[config.mk]
export PLATFORM = ihp-sg13g2
export DESIGN_NAME = input_loader
export DESIGN_NICKNAME = d
export VERILOG_FILES = /design/src/rtl/input_loader_pkg.sv /design/src/rtl/input_loader_byte_slot_writer.sv /design/src/rtl/input_loader.sv
export SDC_FILE = /design/constraint.sdc
export NUM_CORES = 1
export LEC_CHECK = 0
export BUFFER_PORTS_ARGS = -buffer_cell sg13g2_buf_2
export CAP_MARGIN = 20
export CORE_MARGIN = 24
export CORE_UTILIZATION = 43
export DETAILED_ROUTE_END_ITERATION = 10
export PLACE_DENSITY = 0.66
export SETUP_SLACK_MARGIN = 0.05
export SKIP_CTS_REPAIR_TIMING = 1
export SLEW_MARGIN = 5
export SYNTH_ARGS = -nofsm -noshare
export SYNTH_HDL_FRONTEND = slang
export SYNTH_SLANG_ARGS = --single-unit
[constraint.sdc]
create_clock -name clk -period 1.59 [get_ports clk]
set_input_delay 0.3975 -clock clk [delete_from_list [all_inputs] [get_ports clk]]
set_output_delay 0.3975 -clock clk [all_outputs]
set_load 0.02 [all_outputs]
[src/rtl/input_loader_pkg.sv]
// Shared definitions for the input loader: frame geometry and loader state encoding.
package input_loader_pkg;

  localparam int FILTER_BYTES = 9;
  localparam int DATA_BYTES   = 16;
  localparam int IDX_W        = 4;

  typedef enum logic [1:0] {
    LOAD_F = 2'b00,
    LOAD_D = 2'b01,
    WAIT   = 2'b10
  } state_t;

endpackage

[src/rtl/input_loader_byte_slot_writer.sv]
// Decodes the current beat into a one-hot write enable for the filter or data assembly slots.
module byte_slot_writer
  import input_loader_pkg::*;
(
  input  logic                    beat,
  input  logic                    is_data,
  input  logic [IDX_W-1:0]        idx,
  output logic [FILTER_BYTES-1:0] filter_en,
  output logic [DATA_BYTES-1:0]   data_en
);

  always_comb begin
    filter_en = '0;
    data_en   = '0;
    for (int k = 0; k < FILTER_BYTES; k++)
      filter_en[k] = beat && !is_data && (idx == IDX_W'(k));
    for (int k = 0; k < DATA_BYTES; k++)
      data_en[k] = beat && is_data && (idx == IDX_W'(k));
  end

endmodule

[src/rtl/input_loader.sv]
// Collects a 25-byte stream into a 3x3 filter and 4x4 image, then publishes the
// complete frame into a single output slot handshaked by frame_ack.
module input_loader
  import input_loader_pkg::*;
(
  input  logic                      clk,
  input  logic                      rst,
  input  logic                      in_valid,
  input  logic [7:0]                in_byte,
  output logic                      in_ready,
  input  logic                      frame_ack,
  output logic                      frame_valid,
  output logic [8*DATA_BYTES-1:0]   DATA,
  output logic [8*FILTER_BYTES-1:0] FILTER,
  output logic [7:0]                frame_cnt
);

  state_t                    state, state_nxt;
  logic [IDX_W-1:0]          idx, idx_nxt;
  logic                      beat, publish;
  logic [FILTER_BYTES-1:0]   filter_en;
  logic [DATA_BYTES-1:0]     data_en;
  logic [8*FILTER_BYTES-1:0] asm_filter, asm_filter_nxt;
  logic [8*DATA_BYTES-1:0]   asm_data, asm_data_nxt;

  assign in_ready = (state != WAIT);
  assign beat     = in_valid && in_ready;

  byte_slot_writer u_writer (
    .beat      (beat),
    .is_data   (state == LOAD_D),
    .idx       (idx),
    .filter_en (filter_en),
    .data_en   (data_en)
  );

  // Next assembly includes the byte landing this edge so a publish can copy it directly.
  always_comb begin
    asm_filter_nxt = asm_filter;
    asm_data_nxt   = asm_data;
    for (int k = 0; k < FILTER_BYTES; k++)
      if (filter_en[k]) asm_filter_nxt[8*k +: 8] = in_byte;
    for (int k = 0; k < DATA_BYTES; k++)
      if (data_en[k]) asm_data_nxt[8*k +: 8] = in_byte;
  end

  always_comb begin
    state_nxt = state;
    idx_nxt   = idx;
    publish   = 1'b0;
    case (state)
      LOAD_F: begin
        if (beat) begin
          if (idx == IDX_W'(FILTER_BYTES - 1)) begin
            state_nxt = LOAD_D;
            idx_nxt   = '0;
          end else begin
            idx_nxt = idx + 1'b1;
          end
        end
      end
      LOAD_D: begin
        if (beat) begin
          if (idx == IDX_W'(DATA_BYTES - 1)) begin
            idx_nxt = '0;
            if (!frame_valid || frame_ack) begin
              publish   = 1'b1;
              state_nxt = LOAD_F;
            end else begin
              state_nxt = WAIT;
            end
          end else begin
            idx_nxt = idx + 1'b1;
          end
        end
      end
      WAIT: begin
        if (frame_ack) begin
          publish   = 1'b1;
          state_nxt = LOAD_F;
        end
      end
      default: begin
        state_nxt = LOAD_F;
        idx_nxt   = '0;
      end
    endcase
  end

  always_ff @(posedge clk or negedge rst) begin
    if (!rst) begin
      state <= LOAD_F;
      idx   <= '0;
    end else begin
      state <= state_nxt;
      idx   <= idx_nxt;
    end
  end

  always_ff @(posedge clk or negedge rst) begin
    if (!rst) begin
      asm_filter <= '0;
      asm_data   <= '0;
    end else begin
      asm_filter <= asm_filter_nxt;
      asm_data   <= asm_data_nxt;
    end
  end

  // An ack without a same-edge publish empties the slot; a publish always refills it.
  always_ff @(posedge clk or negedge rst) begin
    if (!rst) begin
      DATA        <= '0;
      FILTER      <= '0;
      frame_valid <= 1'b0;
      frame_cnt   <= '0;
    end else if (publish) begin
      DATA        <= asm_data_nxt;
      FILTER      <= asm_filter_nxt;
      frame_valid <= 1'b1;
      frame_cnt   <= frame_cnt + 8'd1;
    end else if (frame_ack) begin
      frame_valid <= 1'b0;
    end
  end

endmodule

==> flow_metrics.tcl, run 1 <==
set metrics [dict create \
    p_per_area_nw_per_um2 1010 \
    synthTopCellsByArea "dfrbpq_1 (67%), mux2_1 (16%), mux2_2 (9.0%)" \
    synth_area_um2 30300 \
    drtAntennaViolNets 0 \
    holdWs_ns 0.191 \
    ctsLongestPathBuffers 3 \
    path_cells "nor2b_2 > buf_1 > inv_1 > buf_2" \
    viasPerCell 6.33 \
    clock-sinks 415 \
    die_h_um 313 \
    synth_compound_area_frac 0.00413 \
    tapCellCount 0 \
    startpoint_type "flop" \
    placed_area_um2 32700 \
    drt_iter0_drc 327 \
    setup_ws_ns 0.119 \
    switchingPower_mw 7.17 \
    tns_ns 0 \
    p_sw_frac 0.199 \
    fanout_violations 0 \
    min_period_over_period 0.925 \
    yosys-mux-area-fraction 0.248 \
    grt_pass1_wl_um 80800 \
    rows 69 \
    p_int_mw 28.9 \
    crit_buf_inv 3 \
    holdPathStages 2 \
    slew_violations 0 \
    num-nets-final 1402 \
    grt_util_all_layers 0.0724 \
    pin_count 222 \
    antenna_cells 0 \
    htree_levels 3 \
    design_area_um2 35500 \
    yosysTopAreaCellShare 0.671 \
    synthXorXnorAreaFrac 0.00527 \
    finalPower_mw 36.0 \
    die_w_um 313 \
    syn_area_per_cell_um2 30.4 \
    antenna_found_initial 0 \
    crit_arrival_ns 1.07 \
    yosysUniqueCellTypes 30 \
    slowest_delay_ns 0.22 \
    p_leak_nw 2410 \
    synth_seq_cells 415 \
    multi_input_area_um2 8420 \
    gp_congestion 0.531 \
    crit_path_end_kind "output pin" \
    maxCapViolCount 0 \
    setup_viol 0 \
    finClkSkew_ns 0.00878 \
    synth_comb_area_leader "multiplexers" \
    io_buffer_count 221 \
    comb_power_share 0.190 \
    post-route-util 0.514 \
    hp-class "input port to flop" \
    fill_cells 3518 \
    grt_max_degree 9 \
    rr_worst_depth 7 \
    layout.cells.non_filler 1393 \
    synth_cells 995 \
    hpwlAfterDp_um 41300 \
    drive_gt1_frac 0.385 \
    slowest_stage "dfrbpq_2" \
    grt_pass1_vias 10300 \
    yosysWarnings 1 \
    grt_overflow 0 \
    synth-simple-area-share 0.0208 \
    area_delta_synth_final_pct 17.3 \
    cts_buffers 61 \
    insertion_delay_ns 0.35 \
    cp_max_fo 6 \
    max_clock_freq_mhz 680 \
    die_area_um2 98200 \
    core-area_um2 69100 \
    drc_errors 0 \
    crit_family "buffers and inverters" \
    dp_slack_ns -0.161 \
    regArea_um2 20300 \
    firstDrtPassIters 4 \
    syn-num-nets 1007 \
    vdd_ir_drop_max_uv 9770 \
    dp.cells 1323 \
    tightestPinTransition_ns 0.266 \
    wl_um 54800 \
    yosys.area.top_type "dfrbpq_1" \
    crit_type "flop to output pin" \
    post_drt_wl_per_cell_um 39.4 \
    path_clk_slew_ns 0.03 \
    status "finished, final reports clean" \
    seq_area_frac_synth 0.671 \
    slew_headroom 0.894 \
    dr_total_vias 8818 \
    rsz0062_at_grt "true" \
    cts-root-buf "buf_8" \
    min_period_ns 1.47 \
    cp_num_cells 4 \
    p_clk_frac 0.234 \
    seqPwrFrac 0.577 \
    required_ns 1.19 \
    cts_tree "built" \
    hold_viol 0 \
    initial_core_util 0.438 \
]
-- power by group through the flow --
stage	registers [mW]	clock network [mW]	logic, mW
floorplan	21.6	0	3.62
global placement	20.9	0	6.87
detailed placement	20.9	0	6.93
CTS	20.8	8.49	6.97
global route	21.1	8.85	7.43
finish	20.8	8.43	6.83
-- worst paths after layout --
kind,from,endpoint,slack (ns)
max in group asynchronous,rst,FILTER[31],0.65
max reg2reg,idx[2],FILTER[18],0.18
min in group asynchronous,rst,FILTER[30],0.41
max,state[1],in_ready,0.12
min reg2reg,frame_cnt[7],frame_cnt[7],0.28
min,frame_ack,state[1],0.19
-- cells in the final DEF (no fill, tap or decap), types with 11 or more instances in the layout --
cell / count
buf_4: 23
buf_16: 56
nand2_1: 11
mux2_2: 136
buf_1: 98
buf_2: 275
nor2_2: 12
mux2_1: 264
buf_8: 27
dfrbpq_1: 414
-- synthesized netlist by cell type (all sizes together) --
cell and instances:
a21oi 5, a22oi 1, and2 1, buf 82, dfrbpq 415, inv 7
mux2 400, nand2 12, nand2b 3, nand3 10, nand3b 3, nand4 3
nor2 22, nor2b 3, nor3 6, nor4 2, o21ai 7, or2 1
or4 1, xnor2 8, xor2 3
-- area by class of cell --
| type | count | area share |
|---|---|---|
| inverter | 7 | 0.00117 |
| sequential | 415 | 0.572 |
| clock inverter | 1 | 0.000153 |
| timing repair buffer | 414 | 0.112 |
| multi-input combinational | 491 | 0.237 |
| clock buffer | 65 | 0.0775 |
-- cells by family after synthesis --
| logic type | count (synthesis) |
|---|---|
| DFF | 415 |
| muxes | 400 |
| buffers and inverters | 89 |
| and+or+nand+nor | 67 |
| AOI/OAI and AO/OA | 13 |
| xor gates and xnor gates | 11 |
-- state kept, by name, summed over array words and instances, names as in the netlist --
register,cells
state,2
frame_cnt,8
idx,4
asm_data,128
DATA,128
FILTER,72
asm_filter,72
frame_valid,1
-- layer usage --
| layer | wire (µm) | track usage | up-vias | part of all wire |
|---|---|---|---|---|
| Metal1 | - | - | 4603 | - |
| Metal2 | 27200 | 0.158 | 4185 | 0.50 |
| Metal3 | 27500 | 0.133 | 30 | 0.50 |
| Metal4 | 152 | 0 | 0 | 0.0028 |
| Metal5 | 0 | 0 | - | 0 |
Note: power is estimated with default switching activity, not from simulation.
==> run 2, diff against run 1 <==
MAX_ROUTING_LAYER = Metal4   (was not set)
==> run 2 against run 1 <==
Net effect:
- die area unchanged
- global-route usage up 2.8 points
- non-clock buffer count did not move
- sequential cell count stayed put
- final area hardly changed
==> flow_metrics.tcl, run 2 (synthesis gave the netlist of run 1 again) <==
set metrics [dict create \
    drtAntennaViolNets 0 \
    hold_viol 0 \
    holdWs_ns 0.191 \
    largest_registers "DATA: 128 flops, asm_data: 128 flops" \
    die_w_um 313 \
    insertion_delay_ns 0.35 \
    drt_iter0_drc 359 \
    status "finished, final reports clean" \
    seqPwrFrac 0.577 \
    crit_path_end_kind "output pin" \
    die_h_um 313 \
    io_buffer_count 221 \
    fanout_violations 0 \
    gp_congestion 0.659 \
    min_period_ns 1.46 \
    dp.cells 1323 \
    comb_power_share 0.189 \
    grt_util_all_layers 0.100 \
    antenna_cells 0 \
    setup_viol 0 \
    htree_levels 3 \
    path_cells "nor2b_2 > buf_1 > inv_1 > buf_2" \
    min_period_over_period 0.919 \
    slowest_stage "dfrbpq_2" \
    grt_overflow 0 \
    core-area_um2 69100 \
    cts-root-buf "buf_8" \
    p_clk_frac 0.233 \
    post_drt_wl_per_cell_um 39.4 \
    path_clk_slew_ns 0.03 \
    slowest_delay_ns 0.22 \
    dr_total_vias 8807 \
    viasPerCell 6.32 \
    hp-class "input port to flop" \
    switchingPower_mw 7.15 \
    required_ns 1.19 \
    p_int_mw 28.9 \
    layout.cells.non_filler 1393 \
    cp_max_fo 6 \
    crit_type "flop to output pin" \
    grt_max_degree 9 \
    drive_gt1_frac 0.385 \
    startpoint_type "flop" \
    grtUsagemetal3 0.133 \
    crit_arrival_ns 1.06 \
    max_clock_freq_mhz 685 \
    final_common_cell "dfrbpq_1" \
    ctsLongestPathBuffers 3 \
    firstDrtPassIters 4 \
    cts_buffers 61 \
    use_metal2 0.159 \
    antenna_found_initial 0 \
    slew_violations 0 \
    wl_um 54900 \
    die_area_um2 98200 \
    initial_core_util 0.438 \
    pin_count 222 \
    grt_use_metal4 0 \
    finClkSkew_ns 0.0103 \
    vdd_ir_drop_max_uv 9760 \
    tapCellCount 0 \
    grt_pass1_vias 10300 \
    clock-sinks 415 \
    num-nets-final 1402 \
    p_per_area_nw_per_um2 1010 \
    hpwlAfterDp_um 41300 \
    p_leak_nw 2410 \
    rows 69 \
    cts_tree "built" \
    maxCapViolCount 0 \
    grt_pass1_wl_um 81000 \
    tightestPinTransition_ns 0.265 \
    slew_headroom 0.894 \
    rsz0062_at_grt "true" \
    grt.busiest_layer "Metal2" \
    drc_errors 0 \
    area_delta_synth_final_pct 17.3 \
    final_cell_mix "dfrbpq_1 (414), buf_2 (274), mux2_1 (264)" \
    p_sw_frac 0.198 \
]
run 2: cell count changes in the layout (fill, tap and decap cells not counted):
cell / previous run / this run
buf_1: 98 / 99
buf_2: 275 / 274
run 2: worst paths after layout:
check                             start           end  slack, ns  cells past startpoint
max                            state[1]      in_ready       0.13                      4
min reg2reg                frame_cnt[7]  frame_cnt[7]       0.28                      1
max reg2reg                      idx[2]     FILTER[7]       0.17                      8
max in group asynchronous           rst    FILTER[28]       0.63                      3
min in group asynchronous           rst    FILTER[30]       0.41                      1
min                           frame_ack      state[1]       0.19                      2
run 2: layout make-up:
type | instances | area (µm²)
clock buffers | 65 | 2750
clock inverters | 1 | 5.44
fillers | 3516 | 33600
inverters | 7 | 41.7
multi-input cells | 491 | 8420
flip-flops and latches | 415 | 20300
repair buffers | 414 | 3960
run 2: power by group through the flow:
| stage | Clock, mW | Sequential [mW] | Combinational [mW] |
|---|---|---|---|
| 6_report | 8.41 | 20.8 | 6.83 |
| 5_1_grt | 8.85 | 21.1 | 7.43 |
| 4_1_cts | 8.49 | 20.8 | 6.97 |
| 3_5_place_dp | 0 | 20.9 | 6.93 |
| 3_3_place_gp | 0 | 20.9 | 6.87 |
| 2_1_floorplan | 0 | 21.6 | 3.62 |
run 2: per-layer routing:
layer / part of all wire / wire length, µm
Metal3: 0.50 / 27500
Metal4: 0.0059 / 325
Metal2: 0.49 / 27000
Metal5: 0 / 0
run 2: stage by stage:
| stage | power, mW | utilization | setup TNS, ns | cell area, µm² | worst slack (ns) |
|---|---|---|---|---|---|
| 3_5_place_dp | 27.9 | 0.473 | -2.37 | 32700 | -0.161 |
| 2_1_floorplan | 25.2 | - | 0 | 30300 | 0.240 |
| 6_report | 36.0 | 0.514 | 0 | 35500 | 0.129 |
| 3_3_place_gp | 27.8 | 0.473 | -0.506 | 32700 | -0.0253 |
| 5_1_grt | 37.4 | 0.514 | 0 | 35500 | 0.0179 |
| 4_1_cts | 36.3 | 0.513 | 0 | 35400 | 0.0288 |
run 2: worst max-delay path: cells and delay by family, from the launching register on:
kind | cells | cell delay (ns)
buffers and inverters | 3 | 0.37
flip-flops | 1 | 0.22
AND/OR/NAND/NOR | 1 | 0.13
==> run 3, diff against run 2 <==
CTS_BUF_LIST = sg13g2_buf_8   (was not set)
==> run 3 against run 2 <==
Net effect:
- clock skew increased by 0.0086 ns
- critical path depth rose by 4
- cell count grew 0.22%
- critical path type is now flop to flop
- critical endpoint is now DATA[116]
- largest power group unchanged
==> flow_metrics.tcl, run 3 (synthesis gave the netlist of run 1 again) <==
set metrics [dict create \
    status "finished, final reports clean" \
    startpoint_type "flop" \
    hpwlAfterDp_um 41300 \
    multi_input_area_um2 8420 \
    fill_cells 3625 \
    grt_util_all_layers 0.100 \
    p_leak_nw 2440 \
    design_area_um2 34300 \
    ctsLongestPathBuffers 3 \
    dr_total_vias 8883 \
    crit_buf_inv 3 \
    path_cells "nor2b_2 > nand3_1 > buf_1 > buf_1 > nor2_2 > buf_2 > mux2_2 > mux2_1" \
    cts_tree "built" \
    clock-sinks 415 \
    die_w_um 313 \
    regArea_um2 20300 \
    placed_area_um2 32700 \
    grt_pass1_wl_um 81000 \
    ff2ff_setup_slack_ns 0.16 \
    crit_path_start "state[0]" \
    min_period_over_period 0.901 \
    grt_overflow 0 \
    die_area_um2 98200 \
    hold_viol 0 \
    cts-root-buf "buf_8" \
    wl_um 54900 \
    tightestPinTransition_ns 0.267 \
    maxCapViolCount 0 \
    drive_gt1_frac 0.388 \
    required_ns 1.79 \
    hp-start "frame_ack" \
    pin_count 222 \
    slowest_delay_ns 0.26 \
    drt_iter0_drc 310 \
    dr_wl_metal4_um 378 \
    htree_levels 3 \
    holdPathStages 2 \
    io_buffer_count 221 \
    viasPerCell 6.36 \
    min_period_ns 1.43 \
    drc_errors 0 \
    post_drt_wl_per_cell_um 39.3 \
    setup_viol 0 \
    slowest_stage "dfrbpq_1" \
    tapCellCount 0 \
    finClkSkew_ns 0.0188 \
    crit_path_end_kind "flop" \
    wl_metal2_um 27000 \
    crit_arrival_ns 1.63 \
    die_h_um 313 \
    gp_congestion 0.659 \
    rsz0062_at_grt "true" \
    maxUsedRoutingLayer "Metal4" \
    initial_core_util 0.438 \
    slew_violations 0 \
    rows 69 \
    max_clock_freq_mhz 698 \
    hp-class "input port to flop" \
    crit_type "flop to flop" \
    fanout_violations 0 \
    path_clk_slew_ns 0.04 \
    area_delta_synth_final_pct 13.4 \
    antenna_found_initial 0 \
    slew_headroom 0.893 \
    firstDrtPassIters 4 \
    r2r-end "DATA[116]" \
    cts_buffers 62 \
    drtAntennaViolNets 0 \
    insertion_delay_ns 0.32 \
    final_cell_mix "dfrbpq_1 (414), buf_2 (277), mux2_1 (264)" \
    grt_pass1_vias 10300 \
    holdPathEnd "state[1]" \
    cp_num_cells 8 \
    crit_family "simple AND/OR/NAND/NOR gates" \
    p_per_area_nw_per_um2 965 \
    rr_worst_depth 8 \
    cp_max_fo 8 \
    largest_registers "DATA: 128 flops, asm_data: 128 flops" \
    antenna_cells 0 \
    grt_max_degree 9 \
    num-nets-final 1404 \
    final_common_cell "dfrbpq_1" \
    r2r-start "state[0]" \
    core-area_um2 69100 \
    vdd_ir_drop_max_uv 12200 \
    cpMostUsedCell "buf_1" \
    tns_ns 0 \
    wl_metal3_um 27500 \
]
## run 3: area by class of cell
cell class,count,share of cell area
Multi-Input combinational cell,491,0.245
Inverter,7,0.00122
Timing Repair Buffer,415,0.116
Clock buffer,65,0.0447
Sequential cell,415,0.592
Clock inverter,3,0.000740
## run 3: worst max-delay path by stage
stage / endpoint / slack, ns
2_1_floorplan: frame_cnt[7] / 0.24
3_3_place_gp: FILTER[45] / -0.03
3_5_place_dp: FILTER[4] / -0.16
4_1_cts: in_ready / 0.05
5_1_grt: DATA[116] / 0.03
6_report: DATA[116] / 0.16
## run 3: metrics by stage
| stage | utilization | total power, mW | instances | hold WS, ns | setup slack [ns] |
|---|---|---|---|---|---|
| floorplan | - | 25.2 | 995 | 0.300 | 0.240 |
| global placement | 0.473 | 27.8 | 1321 | 0.270 | -0.0253 |
| detailed placement | 0.473 | 27.9 | 1323 | 0.276 | -0.161 |
| CTS | 0.496 | 33.4 | 1391 | 0.168 | 0.0475 |
| global route | 0.497 | 34.5 | 1396 | 0.167 | 0.0342 |
| finish | 0.497 | 33.1 | 1396 | 0.213 | 0.158 |
## run 3: layer usage
layer,vias to the layer above,track usage
Metal2,4233,0.159
Metal1,4608,-
Metal3,42,0.133
Metal4,0,0
Metal5,-,-
## run 3: power breakdown
part / total, mW / switching (mW) / internal (mW)
combinational: 6.84 / 3.22 / 3.62
clock: 5.53 / 2.51 / 3.02
sequential: 20.8 / 1.02 / 19.7
total: 33.1 / 6.75 / 26.4
